<file path="src/rtl/div_unit.sv">
// -----------------------------------------------------------------------------
// div_unit
//
// Iterative radix-2 restoring divider. It produces one quotient bit per clock,
// so a full operation takes WIDTH cycles in CALC. There are two bypass cases,
// and each finishes one edge after accept:
//   * divisor == 0       -> quotient = all ones, remainder = dividend (raw bits)
//   * signed overflow    -> quotient = most-negative value, remainder = 0
//     (this case applies only when signed support is compiled in)
//
// Configuration macro:
//   DIV_UNIT_SIGNED_EN  - when defined, is_signed is honoured. The quotient
//                         truncates toward zero and the remainder takes the sign
//                         of the dividend. When the macro is undefined, the port
//                         is still present but every operation is unsigned.
//
// Ports:
//   clk        rising-edge clock
//   rst_n      asynchronous active-low reset
//   in_valid   operand pair present
//   in_ready   unit can accept operands (high only in IDLE)
//   dividend   numerator, WIDTH bits
//   divisor    denominator, WIDTH bits
//   is_signed  treat operands as two's complement (sampled on accept)
//   out_valid  quotient/remainder valid (high only in DONE)
//   out_ready  consumer accepts the result
//   quotient   registered quotient, WIDTH bits
//   remainder  registered remainder, WIDTH bits
// -----------------------------------------------------------------------------
module div_unit #(
    parameter int WIDTH = 32
) (
    input  logic             clk,
    input  logic             rst_n,
    input  logic             in_valid,
    output logic             in_ready,
    input  logic [WIDTH-1:0] dividend,
    input  logic [WIDTH-1:0] divisor,
    input  logic             is_signed,
    output logic             out_valid,
    input  logic             out_ready,
    output logic [WIDTH-1:0] quotient,
    output logic [WIDTH-1:0] remainder
);

    localparam int CNT_W = $clog2(WIDTH) + 1;
    localparam logic [WIDTH-1:0] MIN_NEG  = {1'b1, {(WIDTH-1){1'b0}}};
    localparam logic [WIDTH-1:0] ALL_ONES = {WIDTH{1'b1}};
    localparam logic [CNT_W-1:0] LAST_ITER = CNT_W'(WIDTH - 1);

    typedef enum logic [1:0] {
        IDLE = 2'd0,
        CALC = 2'd1,
        DONE = 2'd2
    } state_t;

    state_t state, state_next;

    // Signed views of the operands. They are used only to find the sign and
    // the magnitude.
    logic signed [WIDTH-1:0] dividend_s;
    logic signed [WIDTH-1:0] divisor_s;

    logic op_signed;
    logic accept;
    logic div_zero;
    logic div_ovf;

    // Iteration state
    logic [WIDTH-1:0] dvd_q;     // dividend magnitude; quotient bits shift in at the LSB
    logic [WIDTH-1:0] dvs_q;     // divisor magnitude
    logic [WIDTH-1:0] rem_q;     // partial remainder, always < dvs_q
    logic             neg_quo_q;
    logic             neg_rem_q;
    logic             byp_zero_q;
    logic             byp_ovf_q;
    logic [CNT_W-1:0] cnt_q;

    // One restoring step
    logic [WIDTH:0]   shifted;
    logic [WIDTH-1:0] diff;
    logic             fits;
    logic [WIDTH-1:0] rem_next;
    logic [WIDTH-1:0] dvd_next;

    // -------------------------------------------------------------------------
    // Helpers
    // -------------------------------------------------------------------------
    // Magnitude of a two's complement value. For the most-negative value, the
    // unsigned bit pattern is already the correct magnitude.
    function automatic logic [WIDTH-1:0] magnitude(input logic signed [WIDTH-1:0] v,
                                                   input logic                    sgn);
        logic signed [WIDTH-1:0] neg_v;
        neg_v = -v;
        if (sgn && (v < 0))
            magnitude = neg_v;
        else
            magnitude = v;
    endfunction

    function automatic logic [WIDTH-1:0] apply_sign(input logic [WIDTH-1:0] mag,
                                                    input logic             neg);
        if (neg)
            apply_sign = ~mag + WIDTH'(1);
        else
            apply_sign = mag;
    endfunction

    // -------------------------------------------------------------------------
    // Operand qualification
    // -------------------------------------------------------------------------
`ifdef DIV_UNIT_SIGNED_EN
    assign op_signed = is_signed;
`else
    assign op_signed = is_signed & 1'b0;
`endif

    assign dividend_s = dividend;
    assign divisor_s  = divisor;

    assign accept   = in_valid && (state == IDLE);
    assign div_zero = (divisor == '0);
    assign div_ovf  = op_signed && (dividend == MIN_NEG) && (divisor == ALL_ONES);

    // -------------------------------------------------------------------------
    // Restoring step. The shifted value can be up to WIDTH+1 bits wide. When its
    // top bit is set, it is certainly >= the divisor. The subtraction result
    // always fits in WIDTH bits, so a WIDTH-bit difference is enough.
    // -------------------------------------------------------------------------
    always_comb begin
        shifted  = {rem_q, dvd_q[WIDTH-1]};
        diff     = shifted[WIDTH-1:0] - dvs_q;
        fits     = shifted[WIDTH] || (shifted[WIDTH-1:0] >= dvs_q);
        rem_next = fits ? diff : shifted[WIDTH-1:0];
        dvd_next = {dvd_q[WIDTH-2:0], fits};
    end

    // -------------------------------------------------------------------------
    // FSM: state register
    // -------------------------------------------------------------------------
    always_ff @(posedge clk or negedge rst_n) begin
        if (!rst_n)
            state <= IDLE;
        else
            state <= state_next;
    end

    // -------------------------------------------------------------------------
    // FSM: next state
    // -------------------------------------------------------------------------
    always_comb begin
        state_next = state;
        unique case (state)
            IDLE: if (in_valid) state_next = CALC;
            CALC: if (byp_zero_q || byp_ovf_q || (cnt_q == LAST_ITER)) state_next = DONE;
            DONE: if (out_ready) state_next = IDLE;
            default: state_next = IDLE;
        endcase
    end

    // -------------------------------------------------------------------------
    // FSM: outputs
    // -------------------------------------------------------------------------
    always_comb begin
        in_ready  = (state == IDLE);
        out_valid = (state == DONE);
    end

    // -------------------------------------------------------------------------
    // Control and result registers (reset)
    // -------------------------------------------------------------------------
    always_ff @(posedge clk or negedge rst_n) begin
        if (!rst_n) begin
            cnt_q      <= '0;
            byp_zero_q <= 1'b0;
            byp_ovf_q  <= 1'b0;
            quotient   <= '0;
            remainder  <= '0;
        end else if (accept) begin
            cnt_q      <= '0;
            byp_zero_q <= div_zero;
            byp_ovf_q  <= div_ovf;
        end else if (state == CALC) begin
            cnt_q <= cnt_q + CNT_W'(1);
            if (byp_zero_q) begin
                quotient  <= ALL_ONES;
                remainder <= dvd_q;
            end else if (byp_ovf_q) begin
                quotient  <= MIN_NEG;
                remainder <= '0;
            end else if (cnt_q == LAST_ITER) begin
                quotient  <= apply_sign(dvd_next, neg_quo_q);
                remainder <= apply_sign(rem_next, neg_rem_q);
            end
        end
    end

    // -------------------------------------------------------------------------
    // Iteration datapath (no reset; every field is loaded on accept)
    // -------------------------------------------------------------------------
    always_ff @(posedge clk) begin
        if (accept) begin
            // A zero divisor must return the dividend unmodified, so the raw
            // bits are kept instead of the magnitude.
            dvd_q     <= div_zero ? dividend : magnitude(dividend_s, op_signed);
            dvs_q     <= magnitude(divisor_s, op_signed);
            rem_q     <= '0;
            neg_quo_q <= op_signed && ((dividend_s < 0) != (divisor_s < 0));
            neg_rem_q <= op_signed && (dividend_s < 0);
        end else if (state == CALC) begin
            dvd_q <= dvd_next;
            rem_q <= rem_next;
        end
    end

endmodule

</file>
<file path="config.mk">
export PLATFORM = asap7
export DESIGN_NAME = div_unit
export DESIGN_NICKNAME = d
export VERILOG_FILES = /design/src/rtl/div_unit.sv
export SDC_FILE = /design/constraint.sdc
export NUM_CORES = 1
export LEC_CHECK = 0
export BUFFER_PORTS_ARGS = -buffer_cell BUFx2_ASAP7_75t_R
export CORE_UTILIZATION = 60
export CORNER = TC
export CTS_CLUSTER_DIAMETER = 50
export DETAILED_ROUTE_END_ITERATION = 8
export PLACE_DENSITY = 0.83
export SETUP_SLACK_MARGIN = 50.0
export SLEW_MARGIN = 0
export SYNTH_ARGS = -nofsm -noshare
export SYNTH_HDL_FRONTEND = slang
export SYNTH_SLANG_ARGS = --single-unit
</file>
<file path="constraint.sdc">
# times in ps, capacitances in fF
create_clock -name clk -period 490 [get_ports clk]
set_clock_uncertainty 20 [all_clocks]
set_input_delay 98 -clock clk [delete_from_list [all_inputs] [get_ports clk]]
set_output_delay 98 -clock clk [all_outputs]
set_load 10 [all_outputs]
</file>
Word-level counts from Yosys, hierarchy flattened
Cells that the tools add are included.
- reductions and logical operators: 9
- muxes and demuxes: 13
- bitwise logic cells: 1
- equality and inequality tests: 6
- add/subtract/negate cells: 2
- $lt $le $gt $ge: 1
- operator list (kind ; number):
    32-bit two-way mux ; 7
    32-bit greater-or-equal comparator ; 1
    32-bit zero test ; 1
    32-bit subtractor ; 1
    6-bit two-way mux ; 2
    6-bit by 1-bit adder with 6-bit output, second input constant ; 1
    6-bit by 5-bit == test with 1-bit output, second input constant ; 1
    2-bit two-way mux ; 3
    2-bit case mux with 3 select lines ; 1
    3-bit AND reduction ; 2
    2-bit inequality test, second input constant ; 2
    2-bit nonzero test ; 2
    2-bit by 1-bit == test with 1-bit output, second input constant ; 1
    2-bit == test, second input constant ; 1
    2-bit zero test ; 1
    1-bit logical OR ; 2
    2-bit by 1-bit inequality test with 1-bit output, second input constant ; 1
    1-bit logical AND ; 1
    1-bit NOT ; 1
- word-level logic and storage cells: 40
- bits in registers: 169
- output and inout bits: 66
- input port bits: 69

Logic depth before layout (Yosys ltp)
Gate-level depths: netlist of run 1.
- word-level depth: 5
- depth in mapped cells: 13

Least setup slack after synthesis of run 1
No wires, ideal clock.
- path type: register -> register
- start point: reg dvs_q[0]
- end point: reg rem_q[22]
- slack: 26.5 ps
- stages on the path, launching flop included: 14
- arrival: 422.1 ps
- buffers on the path: 1
- period minus slack after synthesis: 463.5 ps
- data required time: 448.7 ps
- path through: DFFHQNx1 INVx1 AND2x2 FAx1 MAJx2 OA211x2 OR2x6 AO221x2 AO21x2 OA21x2 BUFx4f NAND2x1 XNOR2x2 OAI21x1
- longest elaborated chain between the ends: 3
- elaborated cells on any way between the ends: 4
- RTL lines (item ; line ; text):
    start, declared ; 71 ; logic [WIDTH-1:0] dvs_q;
    start signal, assigned ; 206 ; dvs_q <= magnitude(divisor_s, op_signed);
    32-bit greater-or-equal comparator ; 133 ; fits = shifted[WIDTH] || (shifted[WIDTH-1:0] >= dvs_q);
    1-bit logical OR ; 133 ;
    32-bit two-way mux (*) ; 134 ; rem_next = fits ? diff : shifted[WIDTH-1:0];
    end signal, assigned ; 212 ; rem_q <= rem_next;
    end, declared ; 72 ; logic [WIDTH-1:0] rem_q;
Every way passes the cells marked *; elsewhere a longest branch is shown, timed or not.
A chain may end at the register's enable or synchronous reset.

Final worst setup path of run 1
- start point: reg dvs_q[0]
- end point: reg remainder[9]
- longest elaborated chain between the ends: 5
- elaborated cells on any way between the ends: 6
- RTL lines (item ; line ; text):
    32-bit greater-or-equal comparator ; 133 ;
    1-bit logical OR ; 133 ;
    32-bit two-way mux (*) ; 134 ;
    32-bit two-way mux (*) ; 191 ; end else if (cnt_q == LAST_ITER) begin
    32-bit two-way mux (*) ; 185 ; if (byp_zero_q) begin
    end signal, assigned ; 187 ; remainder <= dvd_q;
    end signal, assigned ; 193 ; remainder <= apply_sign(rem_next, neg_rem_q);
    end, declared ; 43 ; output logic [WIDTH-1:0] remainder
Every way passes the cells marked *; elsewhere a longest branch is shown, timed or not. The select of a mux whose other input is x is not followed.

==> results.cfg, run 1 <==
[timing]
fmax_mhz = 2133
hold_violations = 0
drv_slew = 0
grt_setup_unrepaired = true
worst_hold_slack_ps = 11.68
setup_viol = 0
slew_headroom_pct = 39.85
period_share_pct = 95.69
fin_setup_tns_ps = 0
tightest_slew_ps = 192.5
period_minus_slack_ps = 468.9

[worst_setup_path]
slowest_stage = DFFHQNx1
crit_top_cell = OA211x2
cp-endpoint = remainder[9]$_DFFE_PN0P_
cp-start-kind = flip-flop
r2r_slack_ps = 21
worstPathRequired_ps = 550
timing.rr.start = dvs_q[0]$_DFFE_PP_
rr_endpoint = remainder[9]$_DFFE_PN0P_
cp_num_buf_inv = 2
critPathLaunch = dvs_q[0]$_DFFE_PP_
crit_path_cell_trace = INVx1, AND2x2, FAx1, MAJx2, OA211x2, OR2x6, AO221x2, AO21x2, BUFx6f, OA211x2, XNOR2x1, OR3x1, OA211x2
r2r_cells = 13
cp_max_fo = 15
cp_top_family = compound AO/OA/AOI/OAI gates
path_class = flip-flop to flip-flop
crit_cells = 13
slowest_delay_ps = 56
endpoint_kind = flip-flop
arrival_ps = 528

[routing]
wl_m2_microns = 1203
dr.pass1.iters = 4
drt-initial-drc-count = 309
wl_m3_microns = 1510
antenna_left = 0
drc = 0
viasPerCell = 7.701
wl_m4_microns = 409
vias = 11340
wl_per_cell_microns = 2.173
drt-total-wl_microns = 3199

[synthesis]
yosys-top-cells-area = DFFHQNx1 19%, DFFASRHQNx1 18%, AO21x1 7.0%
netlist_area_sq_um = 150.6
synthDistinctLibCells = 47
yosys_warnings = 1
synth_cells = 1140
async_flop_share_pct = 43.20
synth_area_per_cell_sq_um = 0.1321
synth_ff_type = DFFHQNx1
synth_top_cell_by_area = DFFHQNx1
ys_seq_elements = 169
synth_top_area_share_pct = 18.58
seq_area_frac_synth_pct = 36.95

[placed_design]
portBuffers = 133
place.gp.congestion = 0.6185
hpwl_microns = 2423

[worst_hold_path]
hold_class = primary input to flip-flop
worstHoldStart = divisor[9]
min_path_cells = 2

[die]
initial_core_util_pct = 61.01
coreArea_sq_um = 246.9
chipHeight_microns = 17.85
fp.dieArea_sq_um = 318.4
io_pins = 135
num_rows = 58
die_w_microns = 17.85

[cells_and_area]
area_delta_synth_final_pct = 15.29
layout.nets = 1414
drive_gt1_share_pct = 37.09
diodes = 0
num-fill-cells = 1245

[global_routing]
grt.overflow.total = 0
grt_max_degree = 58
grt_pass1_vias = 10130
grt_use_m4_pct = 2.751
use_m2_pct = 30.23
grt_use_total_pct = 11.93
m3_usage_pct = 23.22
busiest_layer = M2
grt_pass1_wl_microns = 5038

[cts]
ctsHtreeMaxLevel = 4
clkSlewWorstSetupHoldPaths_ps = 20
clk-insertion-delay-late_ps = 88
clockBufferDepth = 2
cts_tree = done
cts_made_buffers = 17
root_buffer = BUFx4
clock-sinks = 169
cts_hold_buffers = 0

[job]
drv_cap = 0

[outcome]
outcome = finished, final reports clean
-- how the worst min path moves through the flow --
stage / endpoint
floorplan: quotient[10]$_DFFE_PN0P_
detailed placement: quotient[24]$_DFFE_PN0P_
global route: dvs_q[28]$_DFFE_PP_
CTS: dvs_q[31]$_DFFE_PP_
global placement: quotient[15]$_DFFE_PN0P_
finish: dvs_q[9]$_DFFE_PP_
-- cells by family (layout without fill, tap and decap cells) --
| group | after synthesis | after routing | share of synthesized area [%] |
|---|---|---|---|
| xor gates and xnor gates | 82 | 82 | 8.837 |
| buffers and inverters | 222 | 366 | 7.888 |
| DFF | 169 | 169 | 36.95 |
| other | 1 | 73 | 0.02904 |
| AOI/OAI and AO/OA | 366 | 366 | 27.77 |
| and+or+nand+nor | 290 | 290 | 17.61 |
| adders and majority gates | 10 | 10 | 0.9195 |
-- what timing repair did --
action,4_1_cts,5_1_grt
cloned,1,0
hold endpoints to repair,0,0
setup endpoints to repair,48,52
resized for setup,10,0
pin swaps,30,4
setup buffers,14,4
-- cells in the mapped netlist (all sizes together), types with 15 or more instances --
library cell / count
AND3: 40
XNOR2: 77
OAI21: 25
DFFASRHQN: 73
OA21: 46
NAND2: 26
INV: 156
BUF: 66
AOI22: 32
AND2: 80
OA211: 50
NOR2: 25
AO32: 37
OR2: 15
OR3: 65
AO21: 122
DFFHQN: 96
-- metal layers --
layer / part of all wire (%) / up-vias
M7: 0 / -
M6: 0 / 0
M5: 2.4 / 0
M4: 13 / 77
M3: 47 / 840
M2: 38 / 6111
M1: - / 4308
-- cells in the final DEF (no fill, tap or decap), types with 7 or more instances in the layout --
cell / count
AND4x1: 10
AOI21x1: 10
OR4x1: 13
BUFx10: 16
INVx1: 156
TIEHIx1: 73
XNOR2x1: 11
OR3x1: 65
BUFx6f: 7
NAND2x1: 21
DFFHQNx1: 96
AO21x1: 118
BUFx3: 38
AOI22x1: 32
OR2x2: 14
AND3x1: 40
AO32x1: 37
OAI21x1: 25
BUFx2: 133
AO22x1: 9
AO221x1: 11
XNOR2x2: 66
NOR2x1: 25
MAJx2: 9
DFFASRHQNx1: 73
OA211x2: 50
AND2x2: 76
OA21x2: 46
AOI221x1: 9
-- registers in the layout (all words and copies together), names as in the netlist --
| register | cells |
|---|---|
| dvs_q | 32 |
| cnt_q | 6 |
| state | 2 |
| quotient | 32 |
| dvd_q | 32 |
| remainder | 32 |
| rem_q | 32 |
| byp_zero_q | 1 |
-- metrics by stage --
stage,instances,util (%),area (sq um),worst slack [ps]
6_report,1472,70.34,173.7,21.11
5_1_grt,1472,70.34,173.7,13.30
4_1_cts,1468,70.19,173.3,24.22
3_5_place_dp,1422,66.80,164.9,1.288
3_3_place_gp,1422,66.80,164.9,6.851
2_1_floorplan,1212,-,154.3,32.64
-- layout make-up --
type	instances	area [sq um]	area share [%]
Multi-Input combinational cell	748	83.79	48.25
Sequential cell	169	55.67	32.05
Timing Repair Buffer	179	14.30	8.235
Inverter	156	6.823	3.929
Tap cell	116	3.383	1.948
Clock buffer	17	3.368	1.939
Tie cell	73	3.193	1.838
Clock inverter	14	3.149	1.813
Power of run 1 is not shown: default switching activity piles up to over one toggle a cycle in this logic, so the estimate is an artifact.
==> inputs of run 2 (changes only) <==
REMOVE_ABC_BUFFERS = 1   (was not set)
SETUP_SLACK_MARGIN = 20.0   (was 50.0)
==> run 2 against run 1 <==
Clock-buffer cell count up 1. Critical endpoint is now remainder[12]$_DFFE_PN0P_. Routed wire length up 2.4%. Final cell count down 0.34%.
==> results.cfg, run 2 (same netlist as run 1, synthesis figures left out) <==
[outcome]
outcome = finished, final reports clean

[routing]
wl_m4_microns = 427
wl_m3_microns = 1563
drc = 0
viasPerCell = 7.866
drt-total-wl_microns = 3275
vias = 11540
dr.pass1.iters = 4
antenna_left = 0
wl_per_cell_microns = 2.232
wl_m2_microns = 1199
drt-initial-drc-count = 380

[job]
drv_cap = 0

[worst_setup_path]
cp_max_fo = 15
slowest_delay_ps = 56
cp-start-kind = flip-flop
slowest_stage = DFFHQNx1
arrival_ps = 535
crit_path_cell_trace = INVx1, AND2x2, FAx1, MAJx2, OA211x2, OR2x6, AO221x2, AO21x2, BUFx6f, OA211x2, XNOR2x1, OR3x1, OA211x2
worstPathRequired_ps = 549
timing.rr.start = dvs_q[0]$_DFFE_PP_
r2r_slack_ps = 13
r2r_cells = 13
critPathLaunch = dvs_q[0]$_DFFE_PP_
endpoint_kind = flip-flop
path_class = flip-flop to flip-flop
crit_top_cell = OA211x2
rr_endpoint = remainder[12]$_DFFE_PN0P_

[die]
fp.dieArea_sq_um = 318.4
initial_core_util_pct = 61.01
io_pins = 135
die_w_microns = 17.85
chipHeight_microns = 17.85
coreArea_sq_um = 246.9
num_rows = 58

[timing]
setup_viol = 0
fmax_mhz = 2097
period_share_pct = 97.31
tightest_slew_ps = 182.0
period_minus_slack_ps = 476.8
grt_setup_unrepaired = true
hold_violations = 0
drv_slew = 0
slew_headroom_pct = 43.14

[cts]
cts_made_buffers = 17
root_buffer = BUFx4
clock-sinks = 169
clk-insertion-delay-late_ps = 87
cts_tree = done
ctsHtreeMaxLevel = 4
clkSlewWorstSetupHoldPaths_ps = 20
clockBufferDepth = 2

[global_routing]
grt_pass1_vias = 10380
grt_pass1_wl_microns = 5124
grt.overflow.total = 0
grt_use_total_pct = 12.19
grt_max_degree = 60

[placed_design]
portBuffers = 133
dp.cells = 1423
place.gp.congestion = 0.5935
hpwl_microns = 2441

[cells_and_area]
multiInputGateArea_sq_um = 83.12
diodes = 0
drive_gt1_share_pct = 36.34
area_delta_synth_final_pct = 14.48
register_area_sq_um = 55.67
final_cell_mix = 156 x INVx1, 133 x BUFx2, 120 x AO21x1
num-fill-cells = 1235
layout.nets = 1408
stdcell_count = 1467
final_common_cell = INVx1

[worst_hold_path]
min_path_cells = 2
min_to = dvs_q[9]$_DFFE_PP_
worstHoldStart = divisor[9]
hold_class = primary input to flip-flop
[run 2: metal layers]
| layer | GRT usage [%] | vias to the layer above | part of all wire [%] |
|---|---|---|---|
| M7 | 0 | - | 0.12 |
| M1 | - | 4301 | - |
| M5 | 2.504 | 6 | 2.3 |
| M4 | 2.593 | 89 | 13 |
| M6 | 0 | 4 | 0.12 |
| M3 | 24.19 | 929 | 48 |
| M2 | 30.48 | 6211 | 37 |
[run 2: area by class of cell]
| type | instances | share of cell area [%] |
|---|---|---|
| clock buffers | 18 | 2.054 |
| clock inverters | 14 | 1.809 |
| inverters | 156 | 3.957 |
| multi-input cells | 748 | 48.20 |
| flip-flops and latches | 169 | 32.28 |
| well taps | 116 | 1.961 |
| tie cells | 73 | 1.852 |
| repair buffers | 173 | 7.888 |
[run 2: repair_timing]
item,CTS,global route
resized for setup,2,1
pin swaps,4,4
hold buffers,0,0
endpoints found under the setup margin,35,41
setup buffers,4,8
[run 2: critical path: cells and delay by family, from the launching register on]
kind / cells / cell delay (ps)
compound gates: 5 / 180
simple gates: 3 / 85
fa+ha+maj: 2 / 60
xor+xnor: 1 / 27
buf+inv: 2 / 39
flops: 1 / 56
[run 2: stage by stage]
step	setup TNS, ps	setup slack, ps	util (%)	cell area, sq um	hold slack, ps
detailed placement	0	7.614	66.62	164.5	33.97
CTS	0	17.46	69.49	171.6	11.54
finish	0	13.16	69.84	172.5	11.89
floorplan	-18975	-333.4	-	148.7	32.93
global route	0	2.086	69.84	172.5	8.802
global placement	0	9.593	66.62	164.5	33.47
[run 2: worst max path at each step]
| stage | endpoint | slack, ps | depth (start not counted) |
|---|---|---|---|
| after global routing | remainder[12]$_DFFE_PN0P_ | 2 | 13 |
| final | remainder[12]$_DFFE_PN0P_ | 13 | 13 |
| after floorplan | remainder[16]$_DFFE_PN0P_ | -333 | 4 |
| after detailed placement | remainder[12]$_DFFE_PN0P_ | 8 | 13 |
| after global placement | remainder[7]$_DFFE_PN0P_ | 10 | 13 |
| after CTS | rem_q[23]$_SDFFE_PP0P_ | 17 | 12 |
Power of run 2 is left out for the same reason.
==> inputs of run 3 (changes only) <==
CORE_UTILIZATION = 50   (was 60)
PLACE_DENSITY = 0.72   (was 0.83)
==> run 3 against run 2 <==
Sequential share of layout area is 0.28 points higher. First-iteration DRC count is 22% lower. Highest routed layer is now M5. Critical path depth is 1 lower. Core utilization is 12 points lower. Largest cell class unchanged.
==> results.cfg, run 3 (same netlist as run 1, synthesis figures left out) <==
[outcome]
outcome = finished, final reports clean

[timing]
tightest_slew_ps = 206.9
setup_viol = 0
period_minus_slack_ps = 470.8
grt_setup_unrepaired = true
setup_ws_ps = 19.20
fin_setup_tns_ps = 0
slew_headroom_pct = 35.34
hold_violations = 0
drv_slew = 0
period_share_pct = 96.08
fmax_mhz = 2124

[cells_and_area]
layout.nets = 1408
stdcell_count = 1477
num-fill-cells = 1580
multiInputGateArea_sq_um = 83.08
register_area_sq_um = 55.67
area_delta_synth_final_pct = 13.51
diodes = 0
final_common_cell = INVx1
postLayoutCellArea_sq_um = 171.0
final_cell_mix = 156 x INVx1, 134 x BUFx2, 119 x AO21x1
drive_gt1_share_pct = 36.34

[worst_setup_path]
cp_top_family = compound AO/OA/AOI/OAI gates
critPathLaunch = dvs_q[0]$_DFFE_PP_
arrival_ps = 517
slowest_delay_ps = 55
cp_max_fo = 16
r2r_slack_ps = 19
endpoint_kind = flip-flop
cp_num_buf_inv = 1
slowest_stage = DFFHQNx1
path_class = flip-flop to flip-flop
cp-start-kind = flip-flop
rr_endpoint = rem_q[23]$_SDFFE_PP0P_
timing.rr.start = dvs_q[0]$_DFFE_PP_
crit_path_cell_trace = INVx1, AND2x2, FAx1, MAJx2, OA211x2, OR2x6, AO221x2, AO21x2, OA21x2, NAND2x1, XNOR2x2, OAI21x1
r2r_cells = 12
worstPathRequired_ps = 536

[worst_hold_path]
min_path_cells = 2
worstHoldStart = divisor[27]
min_to = dvs_q[27]$_DFFE_PP_
hold_class = primary input to flip-flop

[cts]
cts_tree = done
cts_hold_buffers = 0
clockBufferDepth = 2
ctsHtreeMaxLevel = 4
root_buffer = BUFx4
clock-sinks = 169
clkSlewWorstSetupHoldPaths_ps = 18
clk-insertion-delay-late_ps = 86
cts_made_buffers = 17

[die]
die_w_microns = 19.36
num_rows = 63
chipHeight_microns = 19.36
initial_core_util_pct = 51.25
coreArea_sq_um = 293.9
fp.dieArea_sq_um = 374.7
io_pins = 135

[job]
drv_cap = 0

[routing]
viasPerCell = 7.750
wl_m3_microns = 1518
drt-total-wl_microns = 3301
wl_m2_microns = 1316
vias = 11450
dr.pass1.iters = 4
wl_per_cell_microns = 2.235
wl_m4_microns = 379
drt-initial-drc-count = 297
drc = 0
antenna_left = 0

[placed_design]
place.gp.congestion = 0.5986
hpwl_microns = 2511
pre_cts_ws_ps = 15.45
portBuffers = 133
dp.cells = 1439
place_area_sq_um = 165.2

[global_routing]
grt.overflow.total = 0
grt_max_degree = 61
grt_pass1_vias = 10040
grt_pass1_wl_microns = 5092
grt_use_total_pct = 10.63
==> run 3: changes by cell type in the layout (fill, tap and decap cells not counted), sizes merged <==
| cell | change |
|---|---|
| BUF | +2 |
| CKINVDC | -6 |
| INV | +4 |
==> run 3: worst max path at each step <==
stage,depth (start not counted),slack (ps),endpoint
after floorplan,4,-333,remainder[16]$_DFFE_PN0P_
after global placement,13,18,remainder[19]$_DFFE_PN0P_
after detailed placement,13,15,remainder[19]$_DFFE_PN0P_
after CTS,12,20,rem_q[22]$_SDFFE_PP0P_
after global routing,12,10,rem_q[23]$_SDFFE_PP0P_
final,12,19,rem_q[23]$_SDFFE_PP0P_
==> run 3: per-stage QoR <==
stage,hold slack (ps),util [%]
after floorplan,32.93,-
after global placement,33.58,56.21
after detailed placement,33.87,56.21
after CTS,10.48,58.05
after global routing,7.591,58.17
final,12.78,58.17
==> run 3: timing repair <==
item                       in CTS  in global routing
setup buffers                   2                  4
gates resized for setup         3                  1
gates cloned                    0                  0
setup endpoints to repair      21                 40
pin swaps                       7                  2
==> run 3: cell type report <==
| type | instances | share of cell area [%] |
|---|---|---|
| multi-input combinational | 748 | 48.58 |
| tap | 126 | 2.149 |
| timing repair buffer | 173 | 7.853 |
| inverter | 156 | 3.990 |
| clock buffer | 20 | 2.234 |
| tie | 73 | 1.867 |
| clock inverter | 12 | 0.7674 |
| sequential | 169 | 32.55 |
==> run 3: metal layers <==
layer / GRT usage [%] / part of all wire (%)
M2: 27.09 / 40
M3: 20.32 / 46
M4: 2.280 / 11
M5: 2.394 / 2.6
M6: 0 / 0
M7: 0 / 0
Power of run 3 is left out for the same reason.
